<file path="src/rtl/fetch_sequencer.sv">
// fetch_sequencer: multi-cycle control FSM for the RISC core.
// Drives the PC counter, instruction register, RAM and register-file
// datapath through fetch, decode and execute. Moore machine: all outputs
// are decoded from the current state, the wait counter and the latched
// opcode/op fields.
//
// Optional feature: define SEQ_STEP_EN for single-step mode. Each finished
// instruction then parks in STEP_WAIT until a `step` pulse.
//
// Parameters:
//   MEM_WAIT   extra RAM wait cycles per memory state (0..7)
// Ports:
//   clk, reset                 rising-edge clock, async active-high reset
//   opcode[2:0], op[1:0]       IR[15:13], IR[12:11]
//   step                       single-step advance (SEQ_STEP_EN only)
//   pc_reset, loadpc, msel     PC counter / RAM address control
//   mwrite, loadir             RAM write enable, IR load
//   loada/loadb/loadc/loads    datapath register loads
//   asel, bsel, nsel, vsel     datapath selects
//   write                      register-file write enable
//   instr_done, halted         status
module fetch_sequencer #(
    parameter int MEM_WAIT = 0
) (
    input  logic       clk,
    input  logic       reset,
    input  logic [2:0] opcode,
    input  logic [1:0] op,
    input  logic       step,
    output logic       pc_reset,
    output logic       loadpc,
    output logic       msel,
    output logic       mwrite,
    output logic       loadir,
    output logic       loada,
    output logic       loadb,
    output logic       loadc,
    output logic       loads,
    output logic       asel,
    output logic       bsel,
    output logic [1:0] nsel,
    output logic [1:0] vsel,
    output logic       write,
    output logic       instr_done,
    output logic       halted
);

    localparam logic [2:0] MW = 3'(MEM_WAIT);

    typedef enum logic [4:0] {
        S_RST,
        S_FETCH,
        S_LOADIR,
        S_DECODE,
        S_WR_IMM,
        S_GET_A,
        S_GET_B,
        S_SHIFT,
        S_EXEC,
        S_WR_C,
        S_ADDR,
        S_MEM_RD,
        S_WR_MEM,
        S_GET_B_RD,
        S_MEM_WR,
`ifdef SEQ_STEP_EN
        S_STEP_WAIT,
`endif
        S_HALT
    } state_t;

    // Where an instruction goes after its instr_done cycle.
`ifdef SEQ_STEP_EN
    localparam state_t AFTER_DONE = S_STEP_WAIT;
`else
    localparam state_t AFTER_DONE = S_FETCH;
    logic unused_step;
    assign unused_step = step;
`endif

    state_t     state, state_nx;
    logic [2:0] wcnt;
    logic [2:0] opc_q;
    logic [1:0] op_q;
    logic       mem_last;

    // Last cycle of a memory state once MEM_WAIT extra cycles have elapsed.
    assign mem_last = (wcnt == MW);

    always_ff @(posedge clk or posedge reset) begin
        if (reset) begin
            state <= S_RST;
            wcnt  <= '0;
            opc_q <= '0;
            op_q  <= '0;
        end else begin
            state <= state_nx;
            // Counter restarts on every state entry; in long-lived states
            // (HALT, STEP_WAIT) it simply wraps and is ignored.
            wcnt  <= (state_nx != state) ? 3'd0 : wcnt + 3'd1;
            // Later states branch on the fields seen at DECODE so the
            // sequence is immune to IR changes mid-instruction.
            if (state == S_DECODE) begin
                opc_q <= opcode;
                op_q  <= op;
            end
        end
    end

    always_comb begin
        state_nx = state;
        unique case (state)
            S_RST:      state_nx = S_FETCH;
            S_FETCH:    if (mem_last) state_nx = S_LOADIR;
            S_LOADIR:   state_nx = S_DECODE;
            S_DECODE: begin
                casez ({opcode, op})
                    5'b110_10: state_nx = S_WR_IMM;
                    5'b110_00: state_nx = S_GET_B;
                    5'b101_??: state_nx = S_GET_A;
                    5'b011_00: state_nx = S_GET_A;
                    5'b100_00: state_nx = S_GET_A;
                    default:   state_nx = S_HALT;
                endcase
            end
            S_WR_IMM:   state_nx = AFTER_DONE;
            S_GET_A: begin
                if (opc_q == 3'b101)      state_nx = S_GET_B;
                else if (opc_q == 3'b011) state_nx = S_ADDR;
                else                      state_nx = S_GET_B_RD;
            end
            S_GET_B:    state_nx = (opc_q == 3'b110) ? S_SHIFT : S_EXEC;
            S_SHIFT:    state_nx = S_WR_C;
            S_EXEC:     state_nx = (op_q == 2'b01) ? AFTER_DONE : S_WR_C;
            S_WR_C:     state_nx = AFTER_DONE;
            S_GET_B_RD: state_nx = S_ADDR;
            S_ADDR:     state_nx = (opc_q == 3'b011) ? S_MEM_RD : S_MEM_WR;
            S_MEM_RD:   if (mem_last) state_nx = S_WR_MEM;
            S_WR_MEM:   state_nx = AFTER_DONE;
            S_MEM_WR:   if (mem_last) state_nx = AFTER_DONE;
`ifdef SEQ_STEP_EN
            S_STEP_WAIT: if (step) state_nx = S_FETCH;
`endif
            S_HALT:     state_nx = S_HALT;
            default:    state_nx = S_RST;
        endcase
    end

    always_comb begin
        pc_reset   = 1'b0;
        loadpc     = 1'b0;
        msel       = 1'b0;
        mwrite     = 1'b0;
        loadir     = 1'b0;
        loada      = 1'b0;
        loadb      = 1'b0;
        loadc      = 1'b0;
        loads      = 1'b0;
        asel       = 1'b0;
        bsel       = 1'b0;
        nsel       = 2'b00;
        vsel       = 2'b00;
        write      = 1'b0;
        instr_done = 1'b0;
        halted     = 1'b0;
        unique case (state)
            S_RST:      pc_reset = 1'b1;
            S_LOADIR: begin
                loadir = 1'b1;
                loadpc = 1'b1;
            end
            S_WR_IMM: begin
                nsel       = 2'b00;
                vsel       = 2'b10;
                write      = 1'b1;
                instr_done = 1'b1;
            end
            S_GET_A: begin
                nsel  = 2'b00;
                loada = 1'b1;
            end
            S_GET_B: begin
                nsel  = 2'b10;
                loadb = 1'b1;
            end
            S_SHIFT: begin
                asel  = 1'b1;
                loadc = 1'b1;
            end
            S_EXEC: begin
                // CMP only updates status and finishes here.
                if (op_q == 2'b01) begin
                    loads      = 1'b1;
                    instr_done = 1'b1;
                end else begin
                    loadc = 1'b1;
                end
            end
            S_WR_C: begin
                nsel       = 2'b01;
                vsel       = 2'b00;
                write      = 1'b1;
                instr_done = 1'b1;
            end
            S_GET_B_RD: begin
                nsel  = 2'b01;
                loadb = 1'b1;
            end
            S_ADDR: begin
                bsel  = 1'b1;
                loadc = 1'b1;
            end
            S_MEM_RD:   msel = 1'b1;
            S_WR_MEM: begin
                nsel       = 2'b01;
                vsel       = 2'b11;
                write      = 1'b1;
                instr_done = 1'b1;
            end
            S_MEM_WR: begin
                msel       = 1'b1;
                mwrite     = 1'b1;
                instr_done = mem_last;
            end
            S_HALT:     halted = 1'b1;
            default: ;
        endcase
    end

endmodule
</file>
<file path="config.mk">
export PLATFORM = asap7
export DESIGN_NAME = fetch_sequencer
export DESIGN_NICKNAME = d
export VERILOG_FILES = /design/src/rtl/fetch_sequencer.sv
export SDC_FILE = /design/constraint.sdc
export NUM_CORES = 1
export LEC_CHECK = 0
export BUFFER_PORTS_ARGS = -buffer_cell BUFx2_ASAP7_75t_R
export CELL_PAD_IN_SITES_DETAIL_PLACEMENT = 1
export CELL_PAD_IN_SITES_GLOBAL_PLACEMENT = 1
export CORE_ASPECT_RATIO = 1.75
export CORE_MARGIN = 0.75
export CORE_UTILIZATION = 40
export CORNER = WC
export CTS_BUF_LIST = BUFx4_ASAP7_75t_R BUFx8_ASAP7_75t_R
export DETAILED_ROUTE_END_ITERATION = 12
export MAX_ROUTING_LAYER = M5
export PLACE_DENSITY_LB_ADDON = 0.1
export RECOVER_POWER = 50
export SYNTH_ARGS = -nofsm -noshare
export SYNTH_HDL_FRONTEND = slang
export SYNTH_SLANG_ARGS = --single-unit
</file>
<file path="constraint.sdc">
# times in ps, capacitances in fF
create_clock -name clk -period 521 [get_ports clk]
set_input_delay 0 -clock clk [delete_from_list [all_inputs] [get_ports clk]]
set_output_delay 0 -clock clk [all_outputs]
set_load 1 [all_outputs]
</file>
==> metrics list, run 1 <==
- ANT cells: 0
* Area inside the core boundary: 43.9 µm²
* Main flop type after synthesis: DFFASRHQNx1
- Outcome: finished, violations left
* Routed vias: 1,538
- Vias in the first global route: 1,506
- After detailed routing, the wire length on M2 is 146 µm.
- After floorplanning, the core was divided into 32 placement rows.
- At the worst endpoint, the required time is 562 ps.
- Worst Setup Path Type: register to register
* M3 wirelength from detailed routing: 268 µm
* Count of placed standard cells including taps: 241
- Cell count after synthesis: 151
- Measured against its own limit, the worst slew margin works out to 0.464.
- After detailed routing, the average wire length per cell comes to 1.76 µm.
- Of all nets on the critical path, the largest fanout is 6.
- Total area of multi-input combinational cells: 11.1 µm²
* Num CTS Buffers: 3
- Unrepaired setup endpoints after global routing: false
- Total Routed Length: 450 µm
- Fmax: 2050 MHz
* Power density normalized to cell area: 10,300 nW/µm²
* Cell Area, Synth: 18.1 µm²
* Aggregate negative setup slack: 0 ps
* Share of the yosys chip area belonging to registers: 0.251
- Combined global-route utilization of all metal layers: 0.110
- Overall die width: 6.59 µm
- After synthesis the netlist holds a flip-flop and latch count of 12.
* Count of non-filler cells in the finished layout: 255
- Of the cells placed in the final design, the portion with a size suffix greater than 1 is 0.461.
- Post-Place Cell Area: 21.1 µm²
* Dominant cell by count in the synthesized netlist: DFFASRHQNx1
- DR vias/cell: 6.03
- In the routed design, unresolved DRC markers number 0.
- Area occupied by registers: 4.55 µm²
- Area of the die: 68.6 µm²
* Leakage power: 0.239 µW
- Worst hold margin: -1.98 ps
- During placement, the flow inserted port buffers numbering 24.
* Clock slew at reported path FFs: 25 ps
- Longest Clk Path Bufs: 2
- Fillcell total: 356
- # IOs: 26
* First-pass GRT wire length: 716 µm
- Worst supply voltage drop on vdd: 0.00302 V
* M4 Wirelength: 18 µm
- At the pin with the least slew margin, the transition time is 172 ps.
- Counting every sink on the clock net gives 12.
- After synthesis, the cell types taking the most area are DFFASRHQNx1 (25%), AO21x1 (5.3%), OR3x1 (5.3%).
- Sorting the synthesized cells by how often they occur yields DFFASRHQNx1 (12), AO21x1 (11), INVx1 (11), OR3x1 (11).
- Setup Skew: 2.46 ps
- For this run, the number of Yosys warnings is 1.
- STA classifies the critical path endpoint as a register.
- TritonCTS built the clock tree.
- The first TritonRoute pass finished after 4 iterations.
* Element type at the critical path start: register
- Proportion of netlist area held by the largest area contributor: 0.251
- Overflow left after global routing: 0
- The final-report hold violation count is 12.
* Number of library cell types mapped by synthesis: 33
* Period utilization: 0.938
* Max-cap check violation count: 0
- Setup Fix Bufs, Post-CTS: 0
- CTS built an H-tree with a depth of 1.
- Top cell type by total area after synthesis: DFFASRHQNx1
* Routed Antenna Nets: 0
- Entering global routing, the biggest net connects 18 pins.
- Final setup violation count: 0
* Layout Cell Area excl Fill: 22.2 µm²
- Routability-driven placement finished with a final weighted congestion of 0.547.
- Clock tree synthesis selected as its root buffer the cell BUFx4.
- Arrival time reported for the critical path endpoint: 530 ps
* Initial detailed-routing violation count: 44
- Number of cells upsized or downsized after cts: 0
- The worst path in the final design needs a cycle of 489 ps, including I/O delays and setup.
- Async set or reset register ratio after synthesis: 1.00
- The die is 10.4 µm tall.
- A synthesized cell averages 0.120 µm².
- The HPWL after detailed placement is 362 µm.
- The later pin in the worst-skew pair is clocked with a latency of 69 ps.
- Failing checks: hold timing
* Initial cell density of the core: 0.414
- The max-slew violation count is 0.
* Layout Area Growth over Synthesis: 22.5%
* Final layout net count: 201
* Hold crit path type: primary input to asynchronous set/reset pin
## cells by family (layout without fill, tap and decap cells)
| group | count (synthesis) | count (layout) | share of synthesized area |
|---|---|---|---|
| xor gates and xnor gates | 3 | 3 | 0.0265 |
| other | 1 | 12 | 0.00241 |
| buffers and inverters | 32 | 61 | 0.135 |
| AOI/OAI and AO/OA | 40 | 40 | 0.257 |
| DFF | 12 | 12 | 0.251 |
| and+or+nand+nor | 63 | 63 | 0.328 |
## worst paths after layout
kind / cells past startpoint / to / start / slack (ps)
setup / recovery: 6 / wcnt[2] / state[1] / 32
hold / removal: 3 / opc_q[0] / reset / -2
setup reg to reg: 6 / wcnt[2] / state[1] / 32
hold reg to reg: 2 / op_q[0] / op_q[0] / 111
max in group asynchronous: 3 / op_q[0] / reset / 489
min in group clk: 4 / op_q[1] / op[1] / 20
## report_power, final
group / total, µW / switching (µW) / internal [µW] / leakage (µW)
Combinational: 163 / 78.2 / 84.2 / 0.205
Clock: 15.3 / 7.20 / 8.10 / 0.00495
Sequential: 50.3 / 15.1 / 35.3 / 0.0284
## flip-flops by register name, summed over array words and instances, names as in the netlist
signal,count
state,4
wcnt,3
op_q,2
opc_q,3
## placed cells by master (no fill, tap or decap), types with 3 or more instances in the layout
cell type and instances:
OR4x1 3, NAND2x1 8, AND4x2 3, AND2x2 9, TIEHIx1 12, AO21x1 11
DFFASRHQNx1 12, BUFx2 43, BUFx4 3, INVx1 12, OA211x2 4, OA21x2 9
XOR2x2 3, OR2x2 5, AND4x1 7, OR3x1 11, OAI21x1 4, AND3x1 10
AO32x1 3
## per-stage QoR
stage | util | worst slack (ps) | power (µW)
global route | 0.507 | 19.7 | 238
detailed placement | 0.482 | 34.8 | 213
floorplan | - | 64.7 | 196
CTS | 0.507 | 36.9 | 229
global placement | 0.482 | 45.8 | 210
finish | 0.507 | 32.2 | 228
## cell type report
type	count	area share
inverter	14	0.0295
timing repair buffer	44	0.145
tie	12	0.0236
sequential	12	0.205
clock buffer	3	0.0138
multi-input combinational	106	0.499
tap	64	0.0840
## critical path, stage by stage (launching register included)
cell and delay (ps):
DFFASRHQNx1 124, INVx1 59, BUFx2 58, AND3x1 54, AO221x1 59, OA31x2 53
AND4x2 53
## routing by layer
layer	vias to the layer above	global-route usage	part of all wire
M1	603	-	-
M2	851	0.158	0.32
M3	63	0.198	0.60
M4	21	0.0151	0.040
M5	0	0.0293	0.036
M6	0	-	0
M7	-	-	0
## repair_timing
item,CTS,global route
hold buffers,11,0
hold endpoints to repair,17,0
endpoints found under the setup margin,0,0
No activity file was read; power rests on OpenSTA's default activity.
==> inputs of run 2 (changes only) <==
--- a/config.mk
+++ b/config.mk
@@ -15,7 +15,7 @@
 export CTS_BUF_LIST = BUFx4_ASAP7_75t_R BUFx8_ASAP7_75t_R
 export DETAILED_ROUTE_END_ITERATION = 12
 export MAX_ROUTING_LAYER = M5
-export PLACE_DENSITY_LB_ADDON = 0.1
+export PLACE_DENSITY = 0.79
 export RECOVER_POWER = 50
 export SYNTH_ARGS = -nofsm -noshare
 export SYNTH_HDL_FRONTEND = slang
==> metrics list, run 2 (synthesis results as in run 1) <==
- The run finished with clean final reports.
- The sum of routed wire length over all layers is 459 µm (+2.0%).
- The count of input and output buffers came to 24 (unchanged).
- The internal power consumption came to 132 µW (+3.2%).
- M3 wirelength from detailed routing: 281 µm (+4.9%)
- The detailed-route DRC error count came to 0 (unchanged).
- The routed wire length on M4 was 18 µm (unchanged).
- Final critical-path required period: 490 ps (+1.58 ps)
- Final Hold Vio Count: 0 (-12)
* Num CTS Buffers: 3 (unchanged)
* Routed Antenna Nets: 0 (unchanged)
- The cell count along the critical path is 7 (+1).
- The final-layout fill cell count was 352 (-1.1%).
* Combinational group share of total power: 0.699 (-0.013)
- The via count of the first global-routing pass came to 1,628 (+8.1%).
* Max-cap check violation count: 0 (unchanged)
* Pin count of the biggest net entering global routing: 18 (unchanged)
- The antenna diode count is 0 (unchanged).
- The area growth from synthesis to layout is 23.4%.
* Overflow left after global routing: 0 (unchanged)
* Count of buffer and inverter cells on the critical path: 2 (unchanged)
- Top register by number of flip-flops: state
* Unrepaired setup endpoints after global routing: false
* Power density normalized to cell area: 10,500 nW/µm² (+1.8%)
- The maximum cell stage delay along the critical path was 86 ps (-38 ps).
* Area occupied by registers: 4.55 µm² (unchanged)
- The final-report setup violation count came to 0 (unchanged).
- The clock net sink count was 12 (unchanged).
* Critical-path cell list: BUFx2, INVx1, AND4x1, AO211x2, OA22x2, OA31x2, AND4x2
* # IOs: 26 (unchanged)
- Clock tree from TritonCTS: built
- Arrival time reported for the critical path endpoint: 534 ps (+4 ps)
- The worst setup path is captured at a register.
- Routed vias: 1,584 (+3.0%)
- Weighted congestion reported at the end of routability-driven placement: 0.564 (+3.2%)
* Commonest cells after routing, fill and taps aside: BUFx2 (44), INVx1 (12), DFFASRHQNx1 (12), TIEHIx1 (12)
* Part of the power in the clock network: 0.090 (+0.023)
* Count of non-filler cells in the finished layout: 256 (+0.39%)
- Hold crit path type: primary input to register
- The switching portion of total power was 0.437 (-0.00324).
- The clock transition time at the flip-flop clock pins of the worst setup and hold paths came to 27 ps (about the same).
- The number of vias per cell after detailed routing was 6.19 (+2.6%).
- Period utilization: 0.941 (+0.00303)
- The worst setup path is of the register to register kind.
* Required time of the critical path: 564 ps (+2 ps)
- Worst supply voltage drop on vdd: 0.00339 V (+12%)
- Initial detailed-routing violation count: 6 (-86%)
- Worst hold margin: 18.2 ps (+20.2 ps)
- Count of placed standard cells including taps: 240 (-0.41%)
* Area of the die: 68.6 µm² (unchanged)
* Number of flip-flops in the largest register: 4 (unchanged)
- The final worst setup slack came to 30.6 ps (-1.58 ps).
- Crit Path Max Fanout: 17 (+11)
- Longest Clk Path Bufs: 2 (unchanged)
- Half-perimeter wire length of the detailed placement result: 358 µm (-1.2%)
- The leakage power of the design came to 0.241 µW (+1.1%).
* Setup Skew: 2.40 ps (-0.0622 ps)
* Initial cell density of the core: 0.414 (unchanged)
- The max-slew violation count was 0 (unchanged).
- Fmax: 2040 MHz (-0.32%)
- First-pass GRT wire length: 754 µm (+5.3%)
- Standard-cell row count: 32 (unchanged)
- The largest registers in the layout are state: 4 flops, opc_q: 3 flops, wcnt: 3 flops.
- Depth of the CTS H-tree: 1 (unchanged)
* Share of cells above drive strength 1: 0.464 (+0.00281)
- Element type at the critical path start: register
- Area inside the core boundary: 43.9 µm² (unchanged)
- Internal reg-to-reg setup slack: 31 ps (-2 ps)
- The depth of the worst register-to-register path is 7 (+1).
- Part of the power in registers: 0.211 (-0.010)
- The die extent in y was 10.4 µm (unchanged).
- Wire length per cell: 1.79 µm (+1.6%)
- The final total negative setup slack came to 0 ps (unchanged).
- Hold Path Stages: 4
- The worst slack at placement came to 38.7 ps (+3.87 ps).
- Category of cells accounting for the largest share of critical-path delay: compound AO/OA/AOI/OAI gates
- Overall die width: 6.59 µm (unchanged)
- Final layout net count: 201 (unchanged)
* Wire length on M2: 140 µm (-4.1%)
* Slew @ Worst Pin: 165 ps (-6.88 ps)
* Critical-path cell with the highest stage delay: DFFASRHQNx1
* Worst rel slew slack: 0.485 (+0.0215)
- Total chip power: 234 µW (+2.6%)
* Router iterations before antenna repair: 2 (-2)
- Psw: 102 µW (+1.8%)
- The aggregate global-route resource usage is 0.113 (+0.00330).
* Root buffer cell: BUFx4
* Skew-Pair Late Insertion Delay: 71 ps (about the same)
- Total area of multi-input combinational cells: 11.1 µm² (unchanged)
- Leaving out fill and tap cells, the most frequent cell in the layout is BUFx2.
## run 2: cell types whose count changed in the layout (fill, tap and decap cells not counted)
| cell | change |
|---|---|
| BUFx3 | -1 |
| BUFx8 | +1 |
| BUFx2 | +1 |
## run 2: worst paths after layout
path                           start       end
max reg2reg                 state[2]   wcnt[0]
min                        opcode[1]  opc_q[1]
max                         state[2]   wcnt[0]
max in group asynchronous      reset  state[1]
min in group asynchronous      reset  state[3]
min reg2reg                  op_q[0]   op_q[0]
## run 2: timing repair
item | 4_1_cts | 5_1_grt
hold buffers | 12 | 0
endpoints found under the hold margin | 17 | 0
endpoints found under the setup margin | 0 | 0
resized for setup | 0 | 0
setup buffers | 0 | 0
## run 2: worst reg2reg max path, stage delays in order, from the launching register on
cell         delay (ps)
DFFASRHQNx1          86
BUFx2                70
INVx1                36
AND4x1               83
AO211x2              62
OA22x2               32
OA31x2               44
AND4x2               52
## run 2: cell type report
cell class,instances,share of cell area
inverters,14,0.0293
clock buffers,4,0.0215
well taps,64,0.0834
tie cells,12,0.0235
repair buffers,44,0.143
flip-flops and latches,12,0.203
multi-input cells,106,0.496
## run 2: power groups by stage
stage          registers (µW)  logic (µW)  clock network (µW)
6_report                 49.5         164                21.1
5_1_grt                  50.6         171                21.8
4_1_cts                  49.7         163                21.0
3_5_place_dp             50.1         162                   0
3_3_place_gp             49.4         159                   0
2_1_floorplan            46.5         149                   0
## run 2: layer usage
| metal | track usage | part of all wire | vias to the layer above |
|---|---|---|---|
| M3 | 0.215 | 0.61 | 72 |
| M5 | 0.0330 | 0.041 | 0 |
| M1 | - | - | 604 |
| M6 | - | 0 | 0 |
| M7 | - | 0 | - |
| M2 | 0.149 | 0.31 | 883 |
| M4 | 0.0139 | 0.039 | 25 |
## run 2: through the flow
step	util	instance area (µm²)
finish	0.510	22.4
global route	0.510	22.4
CTS	0.511	22.4
detailed placement	0.480	21.1
global placement	0.480	21.1
floorplan	-	18.6
